===== config.mk =====
export PLATFORM = ihp-sg13g2
export DESIGN_NAME = alarm_trigger
export DESIGN_NICKNAME = d
export VERILOG_FILES = /design/src/rtl/alarm_trigger.sv
export SDC_FILE = /design/constraint.sdc
export NUM_CORES = 1
export LEC_CHECK = 0
export BUFFER_PORTS_ARGS = -buffer_cell sg13g2_buf_4
export CAP_MARGIN = 5
export CORE_MARGIN = 24
export CORE_UTILIZATION = 55
export CTS_BUF_LIST = sg13g2_buf_8 sg13g2_buf_16
export DETAILED_ROUTE_END_ITERATION = 6
export PLACE_DENSITY_LB_ADDON = 0.3
export RECOVER_POWER = 25
export SLEW_MARGIN = 20
export SYNTH_ARGS = -nofsm -noshare
export SYNTH_HDL_FRONTEND = slang
export SYNTH_SLANG_ARGS = --single-unit
export TNS_END_PERCENT = 20

===== constraint.sdc =====
create_clock -name clk4 -period 1.7 [get_ports clk4]
set_input_delay 0.34 -clock clk4 [delete_from_list [all_inputs] [get_ports clk4]]
set_output_delay 0.34 -clock clk4 [all_outputs]
set_load 0.01 [all_outputs]

===== src/rtl/alarm_trigger.sv =====
// Alarm trigger: watches the running MM:SS time against the latched alarm digits and
// sequences ring / snooze / dismiss, driving registered ringing, buzz and fired outputs.
module alarm_trigger #(
    parameter int unsigned RING_TICKS   = 40,
    parameter int unsigned SNOOZE_TICKS = 20,
    parameter int unsigned MAX_SNOOZE   = 3
) (
    input  logic       clk4,
    input  logic       reset,
    input  logic       arm,
    input  logic       setting_active,
    input  logic [3:0] cur_min_tens,
    input  logic [3:0] cur_min_units,
    input  logic [3:0] cur_sec_tens,
    input  logic [3:0] cur_sec_units,
    input  logic [3:0] alm_min_tens,
    input  logic [3:0] alm_min_units,
    input  logic [3:0] alm_sec_tens,
    input  logic [3:0] alm_sec_units,
    input  logic       dismiss,
    input  logic       snooze,
    output logic       ringing,
    output logic       buzz,
    output logic       fired,
    output logic [2:0] snooze_count,
    output logic [1:0] state
);

    typedef enum logic [1:0] {
        IDLE    = 2'b00,
        RINGING = 2'b01,
        SNOOZE  = 2'b10
    } state_t;

    localparam logic [15:0] RING_LAST = 16'(RING_TICKS - 1);
    localparam logic [15:0] SNZ_LOAD  = 16'(SNOOZE_TICKS - 1);
    localparam logic [2:0]  SNZ_MAX   = 3'(MAX_SNOOZE);

    state_t      state_q, state_d;
    logic [15:0] ring_cnt_q, ring_cnt_d;
    logic [15:0] snz_cnt_q, snz_cnt_d;
    logic [2:0]  snooze_count_d;
    logic        buzz_d, fired_d, ringing_d;
    logic        match, match_prev, trigger;

    assign match = (cur_min_tens  == alm_min_tens)  && (cur_min_units == alm_min_units) &&
                   (cur_sec_tens  == alm_sec_tens)  && (cur_sec_units == alm_sec_units);

    // Only a fresh match edge fires, so a match that was already present when
    // setting mode ends stays silent.
    assign trigger = arm && !setting_active && match && !match_prev;

    assign state = state_q;

    always_comb begin
        state_d        = state_q;
        ring_cnt_d     = ring_cnt_q;
        snz_cnt_d      = snz_cnt_q;
        snooze_count_d = snooze_count;
        buzz_d         = 1'b0;
        fired_d        = 1'b0;
        case (state_q)
            IDLE: begin
                if (trigger) begin
                    state_d        = RINGING;
                    ring_cnt_d     = '0;
                    buzz_d         = 1'b1;
                    fired_d        = 1'b1;
                    snooze_count_d = '0;
                end
            end
            RINGING: begin
                if (!arm || dismiss) begin
                    state_d        = IDLE;
                    snooze_count_d = '0;
                end else if (snooze && (snooze_count < SNZ_MAX)) begin
                    state_d        = SNOOZE;
                    snz_cnt_d      = SNZ_LOAD;
                    snooze_count_d = snooze_count + 3'd1;
                end else if (ring_cnt_q == RING_LAST) begin
                    state_d        = IDLE;
                    snooze_count_d = '0;
                end else begin
                    ring_cnt_d = ring_cnt_q + 16'd1;
                    buzz_d     = !buzz;
                end
            end
            SNOOZE: begin
                if (!arm || dismiss) begin
                    state_d        = IDLE;
                    snooze_count_d = '0;
                end else if (snz_cnt_q == 16'd0) begin
                    state_d    = RINGING;
                    ring_cnt_d = '0;
                    buzz_d     = 1'b1;
                end else begin
                    snz_cnt_d = snz_cnt_q - 16'd1;
                end
            end
            default: begin
                state_d        = IDLE;
                snooze_count_d = '0;
            end
        endcase
        ringing_d = (state_d == RINGING);
    end

    always_ff @(posedge clk4) begin
        if (reset) begin
            state_q      <= IDLE;
            ring_cnt_q   <= '0;
            snz_cnt_q    <= '0;
            snooze_count <= '0;
            buzz         <= 1'b0;
            fired        <= 1'b0;
            ringing      <= 1'b0;
            match_prev   <= 1'b0;
        end else begin
            state_q      <= state_d;
            ring_cnt_q   <= ring_cnt_d;
            snz_cnt_q    <= snz_cnt_d;
            snooze_count <= snooze_count_d;
            buzz         <= buzz_d;
            fired        <= fired_d;
            ringing      <= ringing_d;
            match_prev   <= match;
        end
    end

endmodule

==> results of run 1 <==
worst paths after layout:
| kind | endpoint | slack (ns) | cells past startpoint |
|---|---|---|---|
| worst max-delay path | ring_cnt_q[2] | 0.15 | 7 |
| worst max register to register | ring_cnt_q[2] | 0.15 | 7 |
| worst min register to register | snz_cnt_q[15] | 0.31 | 2 |
| worst min-delay path | snz_cnt_q[15] | 0.31 | 2 |
layout make-up:
| type | instances | area [sq um] |
|---|---|---|
| Multi-Input combinational cell | 220 | 2180 |
| Sequential cell | 39 | 1910 |
| Fill cell | 332 | 1900 |
| Timing Repair Buffer | 63 | 762 |
| Tie cell | 40 | 290 |
| Clock buffer | 9 | 212 |
| Inverter | 15 | 81.6 |
| Clock inverter | 1 | 5.44 |
stage by stage:
| step | total power, mW | cells |
|---|---|---|
| finish | 1.96 | 387 |
| global route | 2.02 | 387 |
| CTS | 1.97 | 387 |
| detailed placement | 1.35 | 377 |
| global placement | 1.34 | 377 |
| floorplan | 1.29 | 328 |
power by group:
group	total (mW)	switching [mW]	internal, mW
Combinational	0.0963	0.0404	0.0558
Clock	0.618	0.229	0.389
Sequential	1.24	0.000000442	1.24
Total	1.96	0.269	1.69
layout by cell type (no fill, tap or decap), drive strengths merged, types with 10 or more instances in the layout:
| master | count |
|---|---|
| buf | 68 |
| a21oi | 42 |
| dfrbpq | 39 |
| tiehi | 39 |
| nor2 | 34 |
| o21ai | 29 |
| inv | 16 |
| xnor2 | 16 |
| nor3 | 13 |
| nand2 | 12 |
| nand4 | 10 |
layer usage:
metal   vias to the layer above  track usage  share of wire
Metal1                     1204            -              -
Metal3                       71        0.115           0.49
Metal4                        0            0          0.040
Metal2                      970        0.161           0.47
Metal5                        -            0              0
logic make-up after synthesis:
group / after synthesis / share of synthesized area
compound gates: 78 / 0.173
xor+xnor: 16 / 0.0536
buf+inv: 29 / 0.0516
flops: 39 / 0.441
other cells: 2 / 0.00335
simple gates: 126 / 0.277
state kept, by name, summed over array words and instances (netlist names):
signal        count
buzz              1
state             2
match_prev        1
ring_cnt_q       16
fired             1
snz_cnt_q        16
snooze_count      2
worst register-to-register path, stage delays in order (launching register included):
cell and delay [ns]:
dfrbpq_1 0.21, or4_1 0.30, nor4_2 0.17, and2_1 0.16, a221oi_1 0.16, buf_1 0.19, o21ai_1 0.14, a21oi_1 0.09
==> summary.md, run 1 <==
| Metric | Value |
|---|---|
| Worst Path Required | `1.74 ns` |
| Max Slew Vio Count | `0` |
| Max-fanout violation count | `0` |
| PostCTS Resize Cnt | `0` |
| Pin count of the biggest net entering global routing | `9` |
| Metal4 routed WL | `349 microns` |
| CTS buffer count | `9` |
| CP Data Arrival Time | `1.59 ns` |
| Final hold violation count | `0` |
| Global-route wire length before repair | `14,000 microns` |
| RSZ-0062 raised after global routing | `no` |
| Final min period | `1.55 ns` |
| Utilization after layout | `0.741` |
| Worst Hold Class | `reg -> reg` |
| Core ar. | `7340 sq um` |
| Vias in the first global route | `2,256` |
| Critical Path End Type | `flop` |
| Wire length on Metal2 | `4110 microns` |
| Power Density | `360 nW/um^2` |
| Clock Skew | `0.00142 ns` |
| Die Span X | `137 microns` |
| Initial antenna violation count | `0` |
| Status | `finished, final reports clean` |
| Max frequency | `0.645 GHz` |
| Drt wl/cell | `22.7 microns` |
| CP startpoint | `snz_cnt_q[0]` |
| Gp weighted congestion | `0.587` |
| RR Startpoint | `snz_cnt_q[0]` |
| Max-cap violations | `0` |
| Peak supply drop | `2.33 mV` |
| DIE AREA | `18,700 sq um` |
| CP cell instances | `or4_1, nor4_2, and2_1, a221oi_1, buf_1, o21ai_1, a21oi_1` |
| Vert. Die Dim | `137 microns` |
| Period utilization | `0.912` |
| Final instance area | `5440 sq um` |
| CTS H-tree depth | `3` |
| Io pins | `46` |
| Fin Hold WS | `0.314 ns` |
| Max FO, Critical Path | `7` |
| Area contributors post-synth | `dfrbpq_1 44%, a21oi_1 8.6%, o21ai_1 6.1%, nor2_1 5.5%, xnor2_1 5.4%` |
| Most frequent cell after synthesis | `a21oi_1` |
| Hold_buf cts | `0` |
| Routed WL | `8770 microns` |
| Synth area leader | `dfrbpq_1` |
| Site row count | `22` |
| DR iter-0 viols | `226` |
| Initial core utilization | `0.589` |
| Synth top area share | `0.441` |
| Router iterations before antenna repair | `4` |
| Synth Flop Type | `dfrbpq_1` |
| Vias | `2,245` |
| Post-Syn Instances | `290` |
| Worst slew pin tran | `0.304 ns` |
| Worst slew margin relative to its limit | `0.879` |
| Yosys warnings | `1` |
| Commonest cells post-synth | `41 x a21oi_1, 39 x dfrbpq_1, 33 x nor2_1` |
| DP Worst Slack | `0.0786 ns` |
| CTS tree | `done` |
| Drc violations | `0` |
| Antenna viol nets, final | `0` |
| CP Buf/Inv Count | `1` |
| Total negative slack | `0 ns` |
| Slowest CP cell | `or4_1` |
| Leak pwr | `149 nW` |
| Synth Register Bits | `39` |
| Post-CTS Setup Bufs | `0` |
| Final setup viols | `0` |
| Nets | `426` |
| Startpoint types | `flop` |
| Post-detail-place hpwl | `6970 microns` |
| Seq/Total Area, Yosys | `0.441` |
| Metal3 Wirelength | `4310 microns` |
| Post-synth cell types | `32` |
| Crit path max-delay family | `simple AND/OR/NAND/NOR gates` |
| Reg clk slew, reported paths | `0.03 ns` |
| Layout cell share with drive strength beyond 1 | `0.145` |
| Min-delay src | `snz_cnt_q[15]` |
| Latest clock arrival within the worst-skew pair | `0.17 ns` |
| Placed Area | `5250 sq um` |
| CP max stage delay | `0.30 ns` |
| Area growth syn-to-layout | `25.7%` |
| Max clock buf depth | `2` |
| Via/cell ratio | `5.80` |
| CTS root buf | `buf_8` |
| Avg Inst Size Synth | `14.9 sq um` |
| PortBufs | `44` |
| Mapped Area | `4330 sq um` |
| Total grt overflow | `0` |
| CTS Sinks | `39` |
| Crit path kind | `reg -> reg` |
| Final WS setup | `0.149 ns` |
| Number of diodes | `0` |
| GRT Util Overall | `0.0676` |
| Well Taps | `0` |
No activity file was read; power rests on OpenSTA's default activity.
==> run 2, diff against run 1 <==
--- a/config.mk
+++ b/config.mk
@@ -13,3 +13,4 @@
 export DETAILED_ROUTE_END_ITERATION = 6
-export PLACE_DENSITY_LB_ADDON = 0.3
+export GPL_ROUTABILITY_DRIVEN = 1
+export PLACE_DENSITY = 0.8
 export RECOVER_POWER = 25
==> constraint.sdc (replaced) <==
create_clock -name clk4 -period 1.7 [get_ports clk4]
set_input_delay 0.085 -clock clk4 [delete_from_list [all_inputs] [get_ports clk4]]
set_output_delay 0.085 -clock clk4 [all_outputs]
set_load 0.01 [all_outputs]
==> summary.md, run 2 (same netlist as run 1, synthesis figures left out) <==
| Metric | Value |
|---|---|
| Status | `finished, final reports clean` |
| Total power | `1.96 mW (about the same)` |
| DR iter-0 viols | `134 (-41%)` |
| Seq pwr share | `0.635 (about the same)` |
| Via/cell ratio | `5.81 (+0.11%)` |
| Min-delay src | `reset` |
| Metal3 Wirelength | `4460 microns (+3.3%)` |
| WHS Path Cells | `2 (unchanged)` |
| CP Data Arrival Time | `1.59 ns (about the same)` |
| Die Span X | `137 microns (unchanged)` |
| Layout cell share with drive strength beyond 1 | `0.141 (-0.00331)` |
| RSZ-0062 raised after global routing | `no` |
| Max clock buf depth | `2 (unchanged)` |
| Peak supply drop | `4.25 mV (+83%)` |
| Max-fanout violation count | `0 (unchanged)` |
| Final hold violation count | `0 (unchanged)` |
| Comb power frac | `0.049 (about the same)` |
| Hold Path End | `ring_cnt_q[4]` |
| Total grt overflow | `0 (unchanged)` |
| Leak pwr | `147 nW (-1.7%)` |
| Site row count | `22 (unchanged)` |
| Finished Layout Cells | `389 (+0.52%)` |
| Post-CTS Setup Bufs | `0 (unchanged)` |
| CTS root buf | `buf_8` |
| Area growth syn-to-layout | `25.6%` |
| Well Taps | `0 (unchanged)` |
| R2R cell count | `7 (unchanged)` |
| PostCTS Resize Cnt | `0 (unchanged)` |
| Vert. Die Dim | `137 microns (unchanged)` |
| Power Density | `360 nW/um^2 (+0.16%)` |
| Register Area | `1910 sq um (unchanged)` |
| Worst slew margin relative to its limit | `0.836 (-0.0430)` |
| Worst Hold Class | `in -> reg` |
| Vias in the first global route | `2,224 (-1.4%)` |
| Commonest non-fill, non-tap cell in the layout | `a21oi_1` |
| CTS H-tree depth | `3 (unchanged)` |
| Clock Skew | `0.00185 ns (+0.000425 ns)` |
| Max FO, Critical Path | `8 (+1)` |
| Critical Path End Type | `flop` |
| Number of diodes | `0 (unchanged)` |
| Period utilization | `0.908 (-0.00380)` |
| Nets | `428 (+0.47%)` |
| Final min period | `1.54 ns (-0.00646 ns)` |
| Routed WL | `8500 microns (-3.0%)` |
| Startpoint types | `flop` |
| Global-route wire length before repair | `13,500 microns (-3.1%)` |
| Clk pwr share | `0.317 (about the same)` |
| FF-to-FF setup slack | `0.16 ns (about the same)` |
| Core ar. | `7340 sq um (unchanged)` |
| PortBufs | `44 (unchanged)` |
| Switching component of the power | `0.270 mW (+0.26%)` |
| CTS tree | `done` |
| Max frequency | `0.648 GHz (+0.42%)` |
| P_int | `1.69 mW (about the same)` |
| Pin count of the biggest net entering global routing | `9 (unchanged)` |
| Area of the multi-input gates | `2170 sq um (-0.50%)` |
| Post-detail-place hpwl | `6830 microns (-2.0%)` |
| Vias | `2,259 (+0.62%)` |
| Io pins | `46 (unchanged)` |
| DP Cell Count | `379 (+0.53%)` |
| Max Slew Vio Count | `0 (unchanged)` |
| Gp weighted congestion | `0.586 (-0.19%)` |
| Latest clock arrival within the worst-skew pair | `0.17 ns (about the same)` |
| Sw frac | `0.138 (+0.000320)` |
| RR Startpoint | `snz_cnt_q[0]` |
| Final setup viols | `0 (unchanged)` |
| GRT Util Overall | `0.0658 (-0.00176)` |
| Commonest cells after routing, fill and taps aside | `41 x a21oi_1, 39 x dfrbpq_1, 39 x tiehi` |
| Max-cap violations | `0 (unchanged)` |
| Total negative slack | `0 ns (unchanged)` |
| Crit path kind | `reg -> reg` |
| Drc violations | `0 (unchanged)` |
| Worst Path Required | `1.75 ns (about the same)` |
| Initial antenna violation count | `0 (unchanged)` |
| Largest regs | `ring_cnt_q x16, snz_cnt_q x16` |
| Reg clk slew, reported paths | `0.03 ns (about the same)` |
| DR top layer | `Metal4` |
| Worst slew pin tran | `0.412 ns (+0.108 ns)` |
| Layout fillers | `352 (+6.0%)` |
| Initial core utilization | `0.589 (unchanged)` |
| Antenna viol nets, final | `0 (unchanged)` |
| Capture point of the worst reg-to-reg path | `ring_cnt_q[8]` |
| Metal4 routed WL | `289 microns (-17%)` |
| Wire length on Metal2 | `3760 microns (-8.5%)` |
| CTS Sinks | `39 (unchanged)` |
| Drt wl/cell | `21.9 microns (-3.5%)` |
| Hold_buf cts | `0 (unchanged)` |
| DIE AREA | `18,700 sq um (unchanged)` |
| Router iterations before antenna repair | `4 (unchanged)` |
| CTS buffer count | `9 (unchanged)` |
## run 2: changes by cell type in the layout (fill, tap and decap cells not counted)
cell and change:
buf_1 +2, buf_2 +2, buf_4 -2, nor4_1 +1, nor4_2 -1
## run 2: worst max-delay path by stage
stage                         from        endpoint  slack, ns  depth (start not counted)
detailed placement    snz_cnt_q[0]  ring_cnt_q[11]       0.17                          7
global placement      snz_cnt_q[0]  ring_cnt_q[12]       0.21                          7
CTS                   snz_cnt_q[0]  ring_cnt_q[11]       0.15                          7
global route        ring_cnt_q[12]  ring_cnt_q[11]       0.03                          7
finish                snz_cnt_q[0]   ring_cnt_q[8]       0.16                          7
floorplan             snz_cnt_q[0]  ring_cnt_q[14]       0.37                          8
## run 2: per-layer routing
metal | track usage | vias to the layer above
Metal1 | - | 1209
Metal2 | 0.147 | 988
Metal3 | 0.118 | 62
Metal4 | 0.00101 | 0
Metal5 | 0 | -
## run 2: power groups by stage
| stage | Clock (mW) | Sequential [mW] | Combinational, mW |
|---|---|---|---|
| floorplan | 0 | 1.25 | 0.0376 |
| global placement | 0 | 1.25 | 0.0918 |
| detailed placement | 0 | 1.25 | 0.0935 |
| CTS | 0.633 | 1.24 | 0.0937 |
| global route | 0.666 | 1.24 | 0.103 |
| finish | 0.620 | 1.24 | 0.0950 |
## run 2: layout make-up
class                           count  area share
Clock buffer                        9      0.0391
Tie cell                           40      0.0534
Inverter                           15      0.0150
Clock inverter                      1     0.00100
Multi-Input combinational cell    220       0.399
Sequential cell                    39       0.351
Timing Repair Buffer               65       0.141
## run 2: worst max-delay path, cell delays in order, from the launching register on
cell,delay (ns)
dfrbpq_1,0.21
or4_1,0.29
nor4_2,0.16
and2_1,0.15
a221oi_1,0.19
buf_1,0.22
o21ai_1,0.13
a21oi_1,0.07
## run 2: per-stage QoR
stage                      util  setup slack (ns)  area (sq um)  hold slack, ns
after floorplan               -             0.365          4600           0.252
after global placement    0.716             0.211          5260           0.251
after detailed placement  0.716             0.167          5260           0.251
after CTS                 0.746             0.147          5480          0.0680
after global routing      0.740            0.0255          5440          0.0699
final                     0.740             0.156          5440          0.0723
